`config.mk`:
```
export PLATFORM = ihp-sg13g2
export DESIGN_NAME = memory_arbiter
export DESIGN_NICKNAME = d
export VERILOG_FILES = /design/src/rtl/memory_arbiter.sv
export SDC_FILE = /design/constraint.sdc
export NUM_CORES = 1
export LEC_CHECK = 0
export CAP_MARGIN = 0
export CELL_PAD_IN_SITES_DETAIL_PLACEMENT = 1
export CELL_PAD_IN_SITES_GLOBAL_PLACEMENT = 1
export CORE_ASPECT_RATIO = 0.9
export CORE_MARGIN = 30
export CORE_UTILIZATION = 38
export DETAILED_ROUTE_END_ITERATION = 8
export DONT_BUFFER_PORTS = 1
export GPL_TIMING_DRIVEN = 1
export MAX_ROUTING_LAYER = Metal4
export PLACE_DENSITY_LB_ADDON = 0.1
export SYNTH_ARGS = -nofsm -noshare
export SYNTH_HDL_FRONTEND = slang
export SYNTH_SLANG_ARGS = --single-unit
export TNS_END_PERCENT = 20
```
`constraint.sdc`:
```
create_clock -name CLK -period 1.7 [get_ports CLK]
set_input_delay 0.255 -clock CLK [delete_from_list [all_inputs] [get_ports CLK]]
set_output_delay 0.255 -clock CLK [all_outputs]
set_load 0.02 [all_outputs]
```
`src/rtl/memory_arbiter.sv`:
```
// memory_arbiter: merges dcache-FSM and icache word requests onto one RAM port, dcache priority with icache anti-starvation
//  Ports: CLK, RST (async, active-high)
//   icache : iREN, iaddr -> iwait, iload
//   dcache : dREN, dWEN, daddr, dstore -> dwait, dload
//   RAM    : ramREN, ramWEN, ramaddr, ramstore -> ramload, ramstate (00 FREE, 01 BUSY, 10 ACCESS, 11 ERROR)
//   MEMARB_STATS_EN adds dgrants, igrants, errcycles (32-bit wrapping counters)
module memory_arbiter #(
  parameter int MAX_DSTREAK = 4,
  parameter int CNT_W = 3
) (
  input  logic        CLK,
  input  logic        RST,
  input  logic        iREN,
  input  logic [31:0] iaddr,
  output logic        iwait,
  output logic [31:0] iload,
  input  logic        dREN,
  input  logic        dWEN,
  input  logic [31:0] daddr,
  input  logic [31:0] dstore,
  output logic        dwait,
  output logic [31:0] dload,
  output logic        ramREN,
  output logic        ramWEN,
  output logic [31:0] ramaddr,
  output logic [31:0] ramstore,
  input  logic [31:0] ramload,
  input  logic [1:0]  ramstate
`ifdef MEMARB_STATS_EN
  ,
  output logic [31:0] dgrants,
  output logic [31:0] igrants,
  output logic [31:0] errcycles
`endif
);
  typedef enum logic [1:0] {IDLE, DGNT, IGNT} state_t;
  state_t state;
  logic [CNT_W-1:0] streak;
  logic dReq, access, starve;
  assign dReq = dREN | dWEN;
  assign access = ramstate == 2'b10;
  // icache is forced through only when it is actually waiting and the dcache has used its streak
  assign starve = iREN && streak == CNT_W'(MAX_DSTREAK);
  always_ff @(posedge CLK or posedge RST)
    if (RST) begin
      state <= IDLE;
      streak <= '0;
    end else
      case (state)
        IDLE: state <= (dReq && !starve) ? DGNT : iREN ? IGNT : IDLE;
        DGNT:
          if (!dReq) begin
            state <= IDLE;
            streak <= !iREN ? '0 : (streak == CNT_W'(MAX_DSTREAK)) ? streak : streak + CNT_W'(1);
          end
        IGNT: begin
          streak <= '0;
          if (access || !iREN) state <= IDLE;
        end
        default: state <= IDLE;
      endcase
  // RAM side follows the owner's request lines directly so a dropped request releases the RAM the same cycle
  assign ramREN = (state == DGNT) ? (dREN && !dWEN) : (state == IGNT && iREN);
  assign ramWEN = state == DGNT && dWEN;
  assign ramaddr = (state == DGNT) ? daddr : (state == IGNT) ? iaddr : '0;
  assign ramstore = (state == DGNT) ? dstore : '0;
  assign dwait = !(state == DGNT && access);
  assign iwait = !(state == IGNT && access);
  assign iload = ramload;
  assign dload = ramload;
  assert property (@(posedge CLK) disable iff (RST) !(dREN && dWEN));
`ifdef MEMARB_STATS_EN
  always_ff @(posedge CLK or posedge RST)
    if (RST) begin
      dgrants <= '0;
      igrants <= '0;
      errcycles <= '0;
    end else begin
      if (state == DGNT && access) dgrants <= dgrants + 32'd1;
      if (state == IGNT && access) igrants <= igrants + 32'd1;
      if (state != IDLE && ramstate == 2'b11) errcycles <= errcycles + 32'd1;
    end
`endif
endmodule

```
==> results of run 1 <==
[path summary, 6_finish.rpt]
path / cells after the start / slack, ns / to / startpoint
worst min-delay path: 2 / 0.19 / state[1] / iREN
min in group asynchronous: 1 / 0.33 / streak[0] / RST
max in group asynchronous: 1 / 1.35 / streak[2] / RST
worst max register to register: 5 / 0.64 / streak[2] / state[1]
worst min register to register: 1 / 0.32 / state[1] / state[1]
worst max-delay path: 6 / 0.22 / ramaddr[30] / state[0]
[synth_stat cells, types with 3 or more instances]
cell type and n:
sg13g2_buf_2 7, sg13g2_nor2_1 4, sg13g2_nand4_1 3, sg13g2_o21ai_1 3, sg13g2_and2_1 33, sg13g2_buf_1 64
sg13g2_buf_8 5, sg13g2_inv_1 34, sg13g2_nor2b_1 6, sg13g2_nand2_1 4, sg13g2_a22oi_1 33, sg13g2_dfrbpq_1 5
[flip-flops by register name, summed over array words and instances, names as in the netlist]
register,cells
state,2
streak,3
[metrics by stage]
step / setup slack, ns / hold WS (ns) / std cells / util / power, mW
detailed placement: 0.3759 / 0.3136 / 149 / 0.2862 / 0.4966
finish: 0.2220 / 0.1945 / 153 / 0.2957 / 0.5856
CTS: 0.2103 / 0.1996 / 153 / 0.2957 / 0.5937
floorplan: 0.7578 / 0.2885 / 209 / - / 0.5239
global placement: 0.4347 / 0.3157 / 149 / 0.2862 / 0.4906
global route: 0.1152 / 0.2051 / 153 / 0.2957 / 0.6196
[worst register-to-register path, stage by stage, from the launching register on]
cell	delay (ns)
sg13g2_dfrbpq_1	0.21
sg13g2_nor2b_1	0.23
sg13g2_buf_2	0.16
sg13g2_buf_1	0.17
sg13g2_nand2b_1	0.12
sg13g2_o21ai_1	0.06
[power by group through the flow]
| stage | combinational (mW) | clock [mW] | sequential [mW] |
|---|---|---|---|
| after floorplan | 0.325 | 0 | 0.199 |
| after global placement | 0.289 | 0 | 0.202 |
| after detailed placement | 0.293 | 0 | 0.203 |
| after CTS | 0.294 | 0.0979 | 0.201 |
| after global routing | 0.312 | 0.104 | 0.203 |
| final | 0.289 | 0.0956 | 0.202 |
[cell type report]
cell class	count	area share
clock buffers	3	0.02854
clock inverters	1	0.003567
inverters	34	0.1213
multi-input cells	94	0.6029
flip-flops and latches	5	0.1605
repair buffers	16	0.08323
[cell families (layout without fill, tap and decap cells)]
group	Yosys count	after routing	synth area share
DFF	5	5	0.1228
AOI/OAI and AO/OA	39	39	0.2095
and+or+nand+nor	55	55	0.2511
buffers and inverters	110	54	0.4166
[routing by layer]
metal / routed length, um / up-vias / global-route usage
Metal2: 5499 / 591 / 0.1801
Metal5: 0 / - / -
Metal4: 280 / 0 / 0.007258
Metal3: 3618 / 65 / 0.09403
Metal1: - / 493 / -
==> results summary, run 1 <==
The power dissipated by switching net loads came out at 0.2523 mW. The most frequent cell on the critical path is sg13g2_buf_1. The cell with the biggest individual delay on the critical path is sg13g2_dfrbpq_1.

The global route total overflow came out at 0. The pin slew with the least headroom to its limit is 0.2120 ns. The first TritonRoute pass finished after 4 iterations. The starting density of the core is 0.3868. The relative slew slack came out at 0.9155. Leaving out fill and tap cells, the most frequent cell in the layout is sg13g2_inv_1. The worst hold path belongs to the class in -> reg. The largest driver fanout on the critical path is 8. The per-instance average area after synthesis is 9.549 sq um. The shortest period the worst path allows is 1.478 ns. The chip height came out at 128.8 um. The area overhead of the layout relative to synthesis is -23.55%. Setup violations remaining at the end of the flow were counted as 0. The count of state elements after synthesis is 5. The data arrival time at the worst-slack endpoint is 1.22 ns. The count of buffering cells on the critical path with inverters included is 4. The required time of the worst setup path is 1.44 ns.

The number of antenna violations at the first check in global routing is 0. The final worst clock skew came out at 0.001263 ns. The floorplan row count came out at 18. The number of hold violations in the final report came out at 0. The cell area after placement is 1477 sq um. Of the total power, registers draw 0.344. The flow ran to the end, and the final reports show no timing, DRC or antenna violations. The antenna cell count is 0. The first-pass GRT wire length came out at 11.85 mm. Across the run, the number of max-cap violations was 0. TritonCTS built the clock tree. Timing would allow up to 0.6766 GHz.

The via count is 1149. The fraction of the cycle the final worst path needs is 0.8694. The routed design has 9.399 mm of wire.

The largest area contributor in the netlist is sg13g2_buf_1. The clock root buffer is sg13g2_buf_4. The count of nets left with antenna violations once routing finished came out at 0. The wire length per cell after detailed routing is 61.43 um. The mean number of vias per cell came out at 7.510. The top-level port count is 267. The H-tree depth reported by CTS came out at 1.

The die covers 17560 sq um. The leakage power total is 213.2 nW. The worst setup path is launched from a register. The share of synthesized area in the top cell type comes to 0.2329. The total nets after synthesis came out at 344. The longest individual stage delay on the worst path came out at 0.20 ns. Across the VDD grid, the largest voltage drop is 1.688 mV. The synthesized instance count is 209. The summed negative setup slack over all endpoints came out at 0 ns. Of the cells placed in the final design, the portion with a size suffix greater than 1 is 0.04575. The number of gates resized after cts came out at 0. The critical path is of the reg -> out type. The max-fanout violation count was 0. In the layout the commonest cells are 35 x sg13g2_inv_1, 33 x sg13g2_and2_1, 33 x sg13g2_a22oi_1, 13 x sg13g2_buf_1, 6 x sg13g2_nor2b_1. Buffers inserted to repair hold after CTS numbered 0. In this run the deepest clock path goes through 2 buffers.

The latest clock arrival within the worst-skew pair came out at 0.16 ns. The number of sinks driven by the clock tree came out at 5. The final layout net count is 289. The fraction of power consumed by combinational cells is 0.493. The die is 136.4 um wide. The signal on the critical path passes through nor2b_2, buf_1, buf_1, buf_1, a22oi_1, inv_1. The finished layout cell area came out at 1526 sq um. The area of the mapped netlist came out at 1996 sq um. The count of cell types in the netlist came out at 17.

The proportion of total power due to net switching is 0.4308. The total routing usage reported by global routing came out at 0.09382. The post-detailed-route DRC marker count is 0.

At the end of routability-driven placement, the weighted congestion stood at 0.8667. Setup repair after global routing left no endpoint under its margin. The clock power share came out at 0.163. The filler cell count in the final layout came out at 435. Clock tree synthesis inserted a total of 3 buffers. The multi-input gate area in the final layout came out at 919.9 sq um.

The number of max-slew violations in the final report came out at 0. The number of tapcells is 0. The count of port buffers added during placement is 0. The most instantiated flip-flop cell in the synthesis netlist is sg13g2_dfrbpq_1.

The worst setup path is captured at an output port. The detailed router's first-iteration violation count came out at 57. The cell-internal power is 0.3331 mW. The pin count of the biggest net entering global routing is 9. The power per unit of standard cell area came out at 383.8 nW/um^2.

After clock tree synthesis, the clock-pin slew on the worst setup and hold paths is 0.03 ns. Summing all flip-flop and latch instances after layout gives 244.9 sq um. The via count of the first global-routing pass is 1093. The core outline area is 5160 sq um.

The post-CTS setup buffer count is 0. The HPWL after detailed placement is 8.882 mm. The proportion of synthesized chip area in sequential cells is 0.1228. On the critical path the largest part of the delay comes from buffers and inverters. For this run, the number of Yosys warnings is 1. By area the synthesized netlist is led by sg13g2_buf_1 23%, sg13g2_a22oi_1 18%, sg13g2_and2_1 15%, sg13g2_dfrbpq_1 12%, sg13g2_inv_1 9.3%.
Note: power is estimated with default switching activity, not from simulation.
==> run 2: changes to the inputs <==
--- a/config.mk
+++ b/config.mk
@@ -15,3 +15,3 @@
 export DONT_BUFFER_PORTS = 1
-export GPL_TIMING_DRIVEN = 1
+export GPL_TIMING_DRIVEN = 0
 export MAX_ROUTING_LAYER = Metal4
==> constraint.sdc (replaced) <==
create_clock -name CLK -period 1.7 [get_ports CLK]
set_input_delay 0.17 -clock CLK [delete_from_list [all_inputs] [get_ports CLK]]
set_output_delay 0.17 -clock CLK [all_outputs]
set_load 0.02 [all_outputs]
==> run 2 against run 1 <==
- sequential power barely moved
- wire length rose by 41%
- fmax fell by 4.4%
- register-to-register slack got worse by 0.09 ns
- die area did not move
- sequential share of layout area fell by 4.5 points
- clock skew rose by 0.0035 ns
- critical path type unchanged
- critical endpoint is now ramaddr[29]
- largest cell class unchanged
==> results summary, run 2 (synthesis results as in run 1) <==
The mean number of vias per cell came out at 6.179 (was 7.510). The number of gates resized after cts is 0 (unchanged). The number of hold violations in the final report came out at 0 (unchanged). The first-pass GRT wire length is 16.65 mm (was 11.85 mm). The required time of the worst setup path is 1.53 ns (was 1.44 ns).

The clock root buffer is sg13g2_buf_4 (unchanged). The kind of end point of the critical path is an output port (unchanged). The startpoint of the lowest-slack register-to-register path was state[1] (unchanged). The highest achievable clock rate came out at 0.6468 GHz (was 0.6766 GHz). The share of final-layout standard cells stronger than drive strength 1 is 0.07143 (was 0.04575).

Status: finished, final reports clean (unchanged). The final layout net count came out at 360 (was 289). The via count of the first global-routing pass came out at 1474 (was 1093).

The kind of path behind the tightest hold check is in -> reg (unchanged). The floorplan row count was 18 (unchanged). The die width came out at 136.4 um (unchanged). The fraction of the cycle the final worst path needs is 0.9094 (was 0.8694). The area overhead of the layout relative to synthesis came out at 6.454% (was -23.55%). The max-fanout violation count came out at 0 (unchanged). The H-tree depth reported by CTS is 1 (unchanged). The global route total overflow is 0 (unchanged).

The count of placed standard cells in the final layout, fillers left out came out at 224 (was 153). The worst hold path stage count is 2 (unchanged). The number of buffers created by CTS came out at 3 (unchanged). The capture instance of the worst register-to-register path is streak[1] (was streak[2]). The via count is 1384 (was 1149). The number of tapcells came out at 0 (unchanged).

The clock tree from TritonCTS is built (unchanged). The wire length per cell after detailed routing is 59.25 um (was 61.43 um). The clock transition at the registers of the reported paths came out at 0.03 ns (about the same).

The core outline area came out at 5160 sq um (unchanged). The most frequent standard cell in the layout excluding fill and tap cells is sg13g2_buf_1 (was sg13g2_inv_1). The chip height came out at 128.8 um (unchanged). The power per unit of standard cell area came to 334.9 nW/um^2 (was 383.8 nW/um^2). The setup slack of the worst register-to-register path came to 0.55 ns (was 0.64 ns). Most frequent cells in the layout: 75 x sg13g2_buf_1, 35 x sg13g2_inv_1, 33 x sg13g2_and2_1, 33 x sg13g2_a22oi_1, 7 x sg13g2_buf_2 (was 35 x sg13g2_inv_1, 33 x sg13g2_and2_1, 33 x sg13g2_a22oi_1, 13 x sg13g2_buf_1, 6 x sg13g2_nor2b_1).

The HPWL after detailed placement is 12.56 mm (was 8.882 mm). The flip-flop count of the largest register, all copies and words added came out at 3 (unchanged). The leakage power total is 173.6 nW (was 213.2 nW).

The top-level port count came to 267 (unchanged). The register with the most flip-flops was streak (unchanged). The antenna cell count is 0 (unchanged).

The die outline area is 17560 sq um (unchanged). The first-pass iteration count of the detailed router came to 4 (unchanged). The post-CTS setup buffer count was 0 (unchanged).

The count of port buffers added during placement came out at 0 (unchanged). The detailed router's first-iteration violation count came out at 51 (was 57). The number of cells on the worst reg-to-reg path is 6 (was 5). The routability congestion estimate from global placement came out at 0.8998 (was 0.8667). The final worst clock skew is 0.004770 ns (was 0.001263 ns).

The data arrival time at the worst-slack endpoint came to 1.38 ns (was 1.22 ns). The cell area after placement is 2068 sq um (was 1477 sq um). The number of sinks driven by the clock tree was 5 (unchanged).

The maximum clock path buffer count came to 2 (unchanged). The worst setup path startpoint is state[1] (was state[0]). Setup repair after global routing missed its margin: false (unchanged).

The number of antenna violations at the first check in global routing is 0 (unchanged). The number of nets with antenna violations after routing is 0 (unchanged). The power consumption came out at 0.7116 mW (was 0.5856 mW).

The total placed cells including tap cells came to 219 (was 149). The pin count of the biggest net entering global routing came to 11 (was 9). The relative slew slack is 0.9102 (was 0.9155). Largest registers in the final layout: streak (3), state (2) (unchanged).

The pin slew with the least headroom to its limit was 0.2252 ns (was 0.2120 ns). The count of max-cap constraint violations came to 0 (unchanged). The starting density of the core was 0.3868 (unchanged). The shortest period the worst path allows was 1.546 ns (was 1.478 ns). The count of final setup violators is 0 (unchanged). The summed negative setup slack over all endpoints is 0 ns (unchanged).

The final wirelength was 13.27 mm (was 9.399 mm). The total routing usage reported by global routing is 0.1344 (was 0.09382). The largest vdd supply drop came out at 1.840 mV (was 1.688 mV).

The number of max-slew violations in the final report is 0 (unchanged). The classification of the worst setup path is reg -> out (unchanged). The post-detailed-route DRC marker count came to 0 (unchanged). The critical path endpoint is ramaddr[29] (was ramaddr[30]).

The type of element launching the critical path was a register (unchanged). The latest clock arrival within the worst-skew pair came to 0.16 ns (about the same). The number of hold-repair buffers added at the cts stage is 0 (unchanged).

The largest driver fanout on the critical path is 8 (unchanged). The finished layout cell area came out at 2125 sq um (was 1526 sq um).
==> run 2: cell types whose count changed in the layout (fill, tap and decap cells not counted) <==
cell          before  now
sg13g2_buf_1      13   75
sg13g2_buf_2       2    7
sg13g2_buf_8       0    5
sg13g2_buf_4       4    3
==> run 2: metrics by stage <==
stage	hold slack [ns]	util	worst slack (ns)
after global placement	0.2699	0.3868	0.7412
after global routing	0.1137	0.4117	0.03225
after floorplan	0.2595	-	0.8428
final	0.1097	0.4117	0.1540
after detailed placement	0.2741	0.4008	0.3100
after CTS	0.1086	0.4103	0.1215
==> run 2: worst min-delay path by stage <==
| stage | start | to | slack, ns |
|---|---|---|---|
| after detailed placement | iREN | state[1] | 0.27 |
| after global routing | iREN | state[1] | 0.11 |
| after CTS | iREN | state[1] | 0.11 |
| after floorplan | iREN | state[1] | 0.26 |
| final | iREN | state[1] | 0.11 |
| after global placement | iREN | state[1] | 0.27 |
==> run 2: routing by layer <==
| layer | share of wire | global-route usage | vias up | wire length [um] |
|---|---|---|---|---|
| Metal5 | 0 | - | - | 0 |
| Metal4 | 0.0093 | 0 | 0 | 123 |
| Metal3 | 0.48 | 0.1616 | 22 | 6321 |
| Metal2 | 0.51 | 0.2333 | 726 | 6827 |
| Metal1 | - | - | 636 | - |
==> run 2: area by class of cell <==
cell class,instances,area [sq um]
fill,449,3035
multi-input combinational,94,919.9
buffer,76,645.9
sequential,5,244.9
inverter,34,185.1
timing repair buffer,11,79.83
clock buffer,3,43.55
clock inverter,1,5.443
==> run 2: critical path, stage by stage (launching register included) <==
cell and delay (ns):
sg13g2_dfrbpq_1 0.21, sg13g2_nor2b_1 0.14, sg13g2_buf_2 0.11, sg13g2_buf_1 0.21, sg13g2_buf_8 0.14, sg13g2_buf_1 0.15, sg13g2_a22oi_1 0.12, sg13g2_inv_1 0.13
==> run 2: where the power goes <==
part	switching [mW]	internal [mW]
clock	0.0377	0.0661
combinational	0.287	0.119
sequential	0.0133	0.188
total	0.338	0.373
